===== config.mk =====
export PLATFORM = asap7
export DESIGN_NAME = seq_div16
export DESIGN_NICKNAME = d
export VERILOG_FILES = /design/src/rtl/arith_pkg.sv /design/src/rtl/csa_sub17.sv /design/src/rtl/seq_div16.sv
export SDC_FILE = /design/constraint.sdc
export NUM_CORES = 1
export LEC_CHECK = 0
export BUFFER_PORTS_ARGS = -buffer_cell BUFx2_ASAP7_75t_R
export CORE_MARGIN = 1
export CORE_UTILIZATION = 64
export CORNER = TC
export CTS_CLUSTER_SIZE = 24
export DETAILED_ROUTE_END_ITERATION = 8
export PLACE_DENSITY_LB_ADDON = 0.15
export SLEW_MARGIN = 5
export SYNTH_ARGS = -nofsm -noshare
export SYNTH_HDL_FRONTEND = slang
export SYNTH_HIERARCHICAL = 1
export SYNTH_MINIMUM_KEEP_SIZE = 0
export SYNTH_SLANG_ARGS = --single-unit

===== constraint.sdc =====
# times in ps, capacitances in fF
create_clock -name clk -period 1500 [get_ports clk]
set_input_delay 225 -clock clk [delete_from_list [all_inputs] [get_ports clk]]
set_output_delay 225 -clock clk [all_outputs]
set_load 3 [all_outputs]

===== src/rtl/arith_pkg.sv =====
// Shared arithmetic-datapath definitions: widths, divider state encoding
// and the full-adder cell used by the adder and subtractor.
package arith_pkg;

  localparam int W    = 16;
  localparam int ITER = 16;

  localparam logic [W-1:0] DIVZ_Q = 16'hFFFF;

  typedef enum logic [1:0] {
    IDLE = 2'd0,
    RUN  = 2'd1,
    FIN  = 2'd2
  } div_state_t;

  // Returns {carry_out, sum}.
  function automatic logic [1:0] fa(input logic x, input logic y, input logic ci);
    return {(x & y) | (ci & (x ^ y)), x ^ y ^ ci};
  endfunction

endpackage


===== src/rtl/csa_sub17.sv =====
// 17-bit combinational subtractor: a + ~b + 1, built from 4-bit carry-select
// groups over the shared full-adder cell, plus a single top bit.
module csa_sub17
  import arith_pkg::*;
(
  input  logic [16:0] a,
  input  logic [16:0] b,
  output logic [16:0] diff
);

  logic [16:0] bn;
  logic [3:0]  s0, s1;
  logic [1:0]  fa0, fa1;
  logic        c0, c1, carry;

  assign bn = ~b;

  always_comb begin
    diff  = '0;
    s0    = '0;
    s1    = '0;
    fa0   = '0;
    fa1   = '0;
    carry = 1'b1;
    for (int g = 0; g < 4; g++) begin
      // Each group precomputes both carry-in cases; the incoming carry selects.
      c0 = 1'b0;
      c1 = 1'b1;
      for (int i = 0; i < 4; i++) begin
        fa0   = fa(a[4*g+i], bn[4*g+i], c0);
        fa1   = fa(a[4*g+i], bn[4*g+i], c1);
        s0[i] = fa0[0];
        s1[i] = fa1[0];
        c0    = fa0[1];
        c1    = fa1[1];
      end
      diff[4*g +: 4] = carry ? s1 : s0;
      carry          = carry ? c1 : c0;
    end
    diff[16] = a[16] ^ bn[16] ^ carry;
  end

endmodule


===== src/rtl/seq_div16.sv =====
// Sequential 16-bit unsigned restoring divider with start/busy/done handshake.
//  state | meaning
//  IDLE  | waiting for start; results held
//  RUN   | 16 subtract-and-shift iterations, cnt 0..15
//  FIN   | one cycle, done = 1
module seq_div16
  import arith_pkg::*;
(
  input  logic         clk,
  input  logic         rst_n,
  input  logic         start,
  input  logic [W-1:0] a,
  input  logic [W-1:0] b,
  output logic [W-1:0] q,
  output logic [W-1:0] r,
  output logic         busy,
  output logic         done,
  output logic         divz
);

  div_state_t  state, state_nxt;
  logic [3:0]  cnt;
  logic [15:0] d, v;
  logic [16:0] p;
  logic [16:0] t, diff;
  logic        qbit;
  logic [16:0] p_nxt;

  assign t     = {p[15:0], d[15]};
  assign qbit  = ~diff[16];
  assign p_nxt = qbit ? diff : t;

  csa_sub17 u_sub (
    .a    (t),
    .b    ({1'b0, v}),
    .diff (diff)
  );

  always_comb begin
    state_nxt = IDLE;
    case (state)
      IDLE: state_nxt = !start ? IDLE : ((b != '0) ? RUN : FIN);
      RUN:  state_nxt = (cnt == 4'(ITER - 1)) ? FIN : RUN;
      FIN:  state_nxt = IDLE;
      default: state_nxt = IDLE;
    endcase
  end

  always_ff @(posedge clk or negedge rst_n) begin
    if (!rst_n) state <= IDLE;
    else        state <= state_nxt;
  end

  always_ff @(posedge clk or negedge rst_n) begin
    if (!rst_n) begin
      cnt  <= '0;
      d    <= '0;
      v    <= '0;
      p    <= '0;
      q    <= '0;
      r    <= '0;
      divz <= 1'b0;
    end else begin
      case (state)
        IDLE: begin
          if (start && b != '0) begin
            d    <= a;
            v    <= b;
            p    <= '0;
            cnt  <= '0;
            divz <= 1'b0;
          end else if (start) begin
            q    <= DIVZ_Q;
            r    <= a;
            divz <= 1'b1;
          end
        end
        RUN: begin
          p   <= p_nxt;
          d   <= {d[14:0], qbit};
          cnt <= cnt + 4'd1;
          if (cnt == 4'(ITER - 1)) begin
            q <= {d[14:0], qbit};
            r <= p_nxt[15:0];
          end
        end
        default: ;
      endcase
    end
  end

  // Decoded from the state register only, so no input reaches these combinationally.
  assign busy = (state == RUN) || (state == FIN);
  assign done = (state == FIN);

endmodule


==> results of run 1 <==
[per-stage QoR]
stage | power [mW] | std cells
detailed placement | 0.337 | 733
global route | 0.390 | 749
finish | 0.377 | 749
floorplan | 0.325 | 619
global placement | 0.333 | 733
CTS | 0.376 | 749
[worst max-delay path, delay by kind of cell, from the launching register on]
family / cells / cell delay [ps]
adder cells (fa/ha/maj): 15 / 394
buffers and inverters: 14 / 299
XOR/XNOR: 2 / 76
flip-flops: 1 / 59
AND/OR/NAND/NOR: 2 / 58
AO/OA/AOI/OAI: 2 / 50
[where the power goes]
part	switching (mW)	internal, mW
Sequential	0.0136	0.0903
Combinational	0.127	0.105
Clock	0.0240	0.0163
[cells by family after synthesis]
| kind of cell | after synthesis |
|---|---|
| XOR/XNOR | 9 |
| buffers and inverters | 156 |
| flip-flops | 87 |
| AND/OR/NAND/NOR | 69 |
| adder cells (fa/ha/maj) | 15 |
| other | 2 |
| AO/OA/AOI/OAI | 195 |
[layer usage]
metal | GRT usage | vias up | share of wire
M1 | - | 1900 | -
M2 | 0.253 | 2831 | 0.33
M3 | 0.226 | 395 | 0.51
M4 | 0.0328 | 50 | 0.13
M5 | 0.0255 | 0 | 0.025
M6 | 0 | 0 | 0
M7 | 0 | - | 0
[state kept, by name, indices dropped and copies added (netlist names)]
signal / flops
d: 16
p: 16
q: 16
r: 16
v: 16
cnt: 4
state: 2
divz: 1
[path summary, 6_finish.rpt]
kind	slack, ps	depth (start not counted)	start	endpoint
setup reg to reg	541	35	d[15]	r[4]
setup / recovery	541	35	d[15]	r[4]
hold / removal	56	1	q[5]	q[5]
max in group asynchronous	1190	2	rst_n	state[0]
min in group asynchronous	162	1	rst_n	q[14]
hold reg to reg	56	1	q[5]	q[5]
[layout by cell type, fill, tap and decap left out, drive strengths merged]
| cell | Yosys | layout |
|---|---|---|
| OR2 | 1 | 1 |
| OAI21 | 4 | 4 |
| MAJ | 3 | 3 |
| TIEHI | 1 | 87 |
| OAI22 | 1 | 1 |
| AOI21 | 18 | 18 |
| AND2 | 36 | 36 |
| OA211 | 1 | 1 |
| AO32 | 15 | 15 |
| TIELO | 1 | 1 |
| AO211 | 1 | 1 |
| XNOR2 | 7 | 7 |
| OA31 | 22 | 22 |
| OA21 | 34 | 34 |
| AOI22 | 16 | 16 |
| XOR2 | 2 | 2 |
| OR4 | 7 | 7 |
| BUF | 40 | 86 |
| NOR3 | 1 | 1 |
| AO21 | 55 | 55 |
| INV | 116 | 120 |
| NOR2 | 15 | 15 |
| DFFASRHQN | 87 | 87 |
| OR3 | 4 | 4 |
| FA | 12 | 12 |
| AO22 | 28 | 28 |
| AND3 | 3 | 3 |
| NAND2 | 2 | 2 |
[cell type report]
type	count	area [um^2]	share of cell area
well taps	80	2.33	0.0271
flip-flops and latches	87	33.0	0.383
multi-input cells	288	34.7	0.403
repair buffers	74	5.47	0.0634
clock inverters	4	0.350	0.00406
inverters	116	5.21	0.0604
clock buffers	12	1.27	0.0147
tie cells	88	3.85	0.0447
==> metrics.md, run 1 <==
| Metric | Value |
|---|---|
| Compound-cell area share of the yosys netlist | `0.314` |
| Slew Limit Fails | `0` |
| Final setup vio count | `0` |
| Max Buffers Root-to-Sink | `2` |
| Dpl ws | `540 ps` |
| Layout cell share with drive strength beyond 1 | `0.303` |
| DR WL M4 | `184 um` |
| GR Overflow Total | `0` |
| P&R area growth vs syn | `12.4%` |
| P_leak | `58.6 nW` |
| RSZ-0062 raised after global routing | `false` |
| Post-CTS Setup Bufs | `0` |
| Cell Area, Synth | `76.7 um^2` |
| Vias per cell | `6.91` |
| Setup CP Type | `flip-flop to flip-flop` |
| Diodes inserted | `0` |
| Placed cell area | `84.6 um^2` |
| Die W | `12.9 um` |
| Ys async rst share | `1.00` |
| Largest family of logic cells by synthesized area | `compound AO/OA/AOI/OAI gates` |
| Core ar. | `118 um^2` |
| M3 wire length | `745 um` |
| FILL cells | `611` |
| Die Ht | `12.9 um` |
| H-tree levels | `3` |
| Most frequent cell after synthesis | `INVx1` |
| Avg WL per Cell | `1.93 um` |
| Final core occ | `0.732` |
| Vias in the first global route | `4813` |
| Final setup margin | `541 ps` |
| Top cell by count, worst path | `INVx1` |
| Fin. Hold Viols | `0` |
| # hold bufs at CTS | `0` |
| Router iterations before antenna repair | `4` |
| GRT Util Overall | `0.109` |
| Slowest CP cell | `INVx1` |
| Yosys reg bits | `87` |
| Critical Path Max Stage Delay | `73 ps` |
| F_max | `1040 MHz` |
| Syn avg cell area | `0.144 um^2` |
| FP Rows | `40` |
| Startpoint types | `flip-flop` |
| CP endpoint kind | `flip-flop` |
| Slew @ Worst Pin | `222 ps` |
| Clk Latency, worst-skew pair | `66 ps` |
| Final GP Congestion | `0.579` |
| YS warnings | `33` |
| Crit-path max FO | `18` |
| Max-cap violations | `0` |
| Initial Util | `0.651` |
| First-pass GRT wire length | `2370 um` |
| CTS tree | `built` |
| Area share of xor/xnor cells in the synthesized design | `0.0203` |
| Slew headroom | `0.307` |
| Area share of fa/ha/maj cells after synthesis | `0.0371` |
| Post_cts resized | `0` |
| CTS clk-pin slew, worst paths | `28 ps` |
| Skew final | `5.14 ps` |
| Fin area | `86.2 um^2` |
| VDD IR max | `0.00215 V` |
| Yosys top cell area share | `0.430` |
| DR vias | `5176` |
| CP arrival | `1006 ps` |
| Hold Crit Class | `flip-flop to flip-flop` |
| Post-DP HPWL | `1080 um` |
| CP Data Required Time | `1547 ps` |
| First-iteration detailed-routing DRC count | `130` |
| Register area share after synthesis | `0.430` |
| CTS sink cnt | `87` |
| IO buf count | `69` |
| # DRC | `0` |
| M2 WL | `482 um` |
| TNS Setup | `0 ps` |
| Status | `finished, final reports clean` |
| Final worst path period need | `959 ps` |
| Tcrit/Tclk final | `0.640` |
| CTS root buf | `BUFx4` |
| Synth cell count leaders | `114 x INVx1, 87 x DFFASRHQNx1, 55 x AO21x1` |
| Cts bufs inserted | `9` |
| Synth Instances | `533` |
| ANT nets after route | `0` |
| Largest net degree at the start of global routing | `70` |
| Post-synthesis cell type count | `37` |
| Synth area leaders | `DFFASRHQNx1 43%, INVx1 6.5%, AO21x1 6.3%` |
| Main flop type after synthesis | `DFFASRHQNx1` |
| Die area | `168 um^2` |
| I/O pin count | `70` |
| WHS | `55.8 ps` |
| Pwr dens | `4370 nW/um^2` |
| Final WL | `1450 um` |
| Simple-Gate Fraction of Synth Area | `0.0820` |
| Cell accounting for the most synthesized area | `DFFASRHQNx1` |
| Nets | `711` |
(Power assumes the default switching activity.)
==> run 2, diff against run 1 <==
--- a/config.mk
+++ b/config.mk
@@ -5,9 +5,10 @@
 export SDC_FILE = /design/constraint.sdc
 export NUM_CORES = 1
 export LEC_CHECK = 0
+export ABC_AREA = 1
 export BUFFER_PORTS_ARGS = -buffer_cell BUFx2_ASAP7_75t_R
 export CORE_MARGIN = 1
-export CORE_UTILIZATION = 64
+export CORE_UTILIZATION = 54
 export CORNER = TC
 export CTS_CLUSTER_SIZE = 24
 export DETAILED_ROUTE_END_ITERATION = 8
==> constraint.sdc (replaced) <==
# times in ps, capacitances in fF
create_clock -name clk -period 851 [get_ports clk]
set_input_delay 127.65 -clock clk [delete_from_list [all_inputs] [get_ports clk]]
set_output_delay 127.65 -clock clk [all_outputs]
set_load 3 [all_outputs]
==> run 2 against run 1 <==
The flow now finishes with violations (setup timing). Clock power rose by 71%. Global-route usage fell by 2.1 points. Routed wire length fell by 3.2%. Critical path type unchanged.
==> metrics.md, run 2 <==
| Metric | Value |
|---|---|
| Multi-input logic area | `40.2 um^2` |
| FP Rows | `45` |
| Die area | `204 um^2` |
| Max-cap violations | `0` |
| Storage cell area | `33.0 um^2` |
| Die W | `14.3 um` |
| Cts bufs inserted | `9` |
| Main flop type after synthesis | `DFFASRHQNx1` |
| I/O pin count | `70` |
| Diodes inserted | `0` |
| Area share of fa/ha/maj cells after synthesis | `0.0348` |
| GRT Util Overall | `0.0883` |
| Final setup margin | `-9.26 ps` |
| Post-DP HPWL | `1070 um` |
| Slew headroom | `0.171` |
| Vias in the first global route | `4912` |
| Slew @ Worst Pin | `265 ps` |
| Fin. Hold Viols | `0` |
| Avg WL per Cell | `1.67 um` |
| Skew final | `4.33 ps` |
| DR vias | `5156` |
| Placed cell area | `92.6 um^2` |
| Synth area leaders | `DFFASRHQNx1 40%, OAI21x1 15%, NAND2x1 9.5%` |
| CTS tree | `built` |
| Hold Crit Class | `flip-flop to flip-flop` |
| RR Startpoint | `v[0]` |
| CP endpoint kind | `flip-flop` |
| Cell Area, Synth | `81.6 um^2` |
| Most frequent cell after synthesis | `INVx1` |
| Synth cell count leaders | `114 x INVx1, 102 x OAI21x1, 89 x NAND2x1` |
| Initial Util | `0.548` |
| H-tree levels | `3` |
| Compound-cell area share of the yosys netlist | `0.202` |
| Core ar. | `149 um^2` |
| Area share of xor/xnor cells in the synthesized design | `0.0209` |
| Critical path buffers and inverters | `14` |
| Ys async rst share | `1.00` |
| Reg-to-reg endpoint | `r[10]` |
| Setup CP Type | `flip-flop to flip-flop` |
| ANT nets after route | `0` |
| Post-synthesis cell type count | `28` |
| Slowest CP cell | `DFFASRHQNx1` |
| Router iterations before antenna repair | `3` |
| # DRC | `0` |
| IO buf count | `69` |
| Yosys top cell area share | `0.404` |
| Final WL | `1400 um` |
| CTS clk-pin slew, worst paths | `27 ps` |
| Crit-path max FO | `6` |
| Cell accounting for the most synthesized area | `DFFASRHQNx1` |
| Worst Hold End | `p[6]` |
| Dpl ws | `-14.6 ps` |
| Fin area | `95.0 um^2` |
| Most frequent cells in the layout | `110 x INVx1, 102 x OAI21x1, 89 x NAND2x1, 87 x DFFASRHQNx1, 87 x TIEHIx1` |
| RSZ-0062 raised after global routing | `true` |
| Syn avg cell area | `0.141 um^2` |
| Status | `finished with violations` |
| P&R area growth vs syn | `16.4%` |
| Startpoint types | `flip-flop` |
| FILL cells | `835` |
| Max Buffers Root-to-Sink | `2` |
| Worst R2R Setup Slack | `-9 ps` |
| Largest family of logic cells by synthesized area | `simple AND/OR/NAND/NOR gates` |
| Worst Min Path Start | `p[6]` |
| First-iteration detailed-routing DRC count | `113` |
| Slew Limit Fails | `0` |
| WHS | `55.1 ps` |
| Critical path depth | `37` |
| Synth Instances | `577` |
| VDD IR max | `0.00294 V` |
| Final GP Congestion | `0.532` |
| CTS sink cnt | `87` |
| Final worst path period need | `860 ps` |
| Largest net degree at the start of global routing | `77` |
| CP arrival | `907 ps` |
| First-pass GRT wire length | `2350 um` |
| Delay-heaviest family, CP | `adder cells` |
| F_max | `1160 MHz` |
| Critical Path Max Stage Delay | `63 ps` |
| Simple-Gate Fraction of Synth Area | `0.235` |
| CTS root buf | `BUFx4` |
| Yosys reg bits | `87` |
| P_leak | `57.0 nW` |
| Pwr dens | `10600 nW/um^2` |
| Layout cell share with drive strength beyond 1 | `0.249` |
| Vias per cell | `6.13` |
| Top cell by count, worst path | `INVx1` |
| Commonest non-fill, non-tap cell in the layout | `INVx1` |
| Die Ht | `14.3 um` |
| Nets | `793` |
| Final setup vio count | `16` |
| Register area share after synthesis | `0.404` |
| TNS Setup | `-103 ps` |
| CP Data Required Time | `898 ps` |
| Worst r2r path cells | `37` |
| Failing checks | `setup timing` |
| Hold depth | `1` |
| Clk Latency, worst-skew pair | `66 ps` |
| YS warnings | `33` |
| GR Overflow Total | `0` |
| Tcrit/Tclk final | `1.01` |
run 2: cell types whose count changed in the layout (fill, tap and decap cells not counted), moves of 18 or more:
cell	before	now
NAND2x1	1	89
OA21x2	34	16
AO21x1	55	0
NAND3x1	0	32
NAND2x2	1	29
AO22x1	18	0
OA31x2	22	0
BUFx3	5	33
OAI21x1	4	102
AND2x2	36	2
run 2: per-layer routing:
metal  global-route usage  vias up  part of all wire  routed length (um)
M1                      -     1990                 -                   -
M2                  0.210     2875              0.39                 549
M3                  0.172      251              0.49                 691
M4                 0.0228       40             0.086                 121
M5                 0.0285        0             0.029                  40
M6                      0        0                 0                   0
M7                      0        -                 0                   0
run 2: timing repair:
action / in CTS / in global routing
resized for setup: 1 / 4
pin swaps: 3 / 4
cloned: 1 / 1
setup buffers: 3 / 4
endpoints found under the setup margin: 16 / 34
hold buffers: 0 / 0
run 2: cell type report:
type / instances / area share
Multi-Input combinational cell: 336 / 0.423
Clock inverter: 5 / 0.00414
Sequential cell: 87 / 0.347
Timing Repair Buffer: 106 / 0.0894
Tap cell: 90 / 0.0276
Tie cell: 88 / 0.0405
Clock buffer: 11 / 0.0123
Inverter: 118 / 0.0560
run 2: cell families after synthesis:
group | count (synthesis)
buffers and inverters | 152
AND/OR/NAND/NOR | 172
flip-flops | 87
AO/OA/AOI/OAI | 139
adder cells (fa/ha/maj) | 15
other | 2
XOR/XNOR | 10
run 2: how the worst max path moves through the flow:
stage	slack (ps)	start	endpoint
2_1_floorplan	-0.7	v[0]	r[1]
4_1_cts	-11	p[0]	r[3]
6_report	-9	v[0]	r[10]
5_1_grt	-51	v[0]	r[7]
3_5_place_dp	-15	v[0]	r[5]
3_3_place_gp	-2	p[0]	r[5]
run 2: where the power goes:
group | total, mW | switching [mW] | leakage (nW) | internal (mW)
clock network | 0.0691 | 0.0424 | 1.82 | 0.0267
registers | 0.242 | 0.0418 | 14.7 | 0.200
logic | 0.696 | 0.417 | 40.5 | 0.279
run 2: per-stage QoR:
step / total power, mW / util / std cells
detailed placement: 0.922 / 0.622 / 816
finish: 1.01 / 0.638 / 841
global route: 1.05 / 0.638 / 841
floorplan: 0.820 / - / 663
CTS: 0.997 / 0.635 / 836
global placement: 0.913 / 0.622 / 816
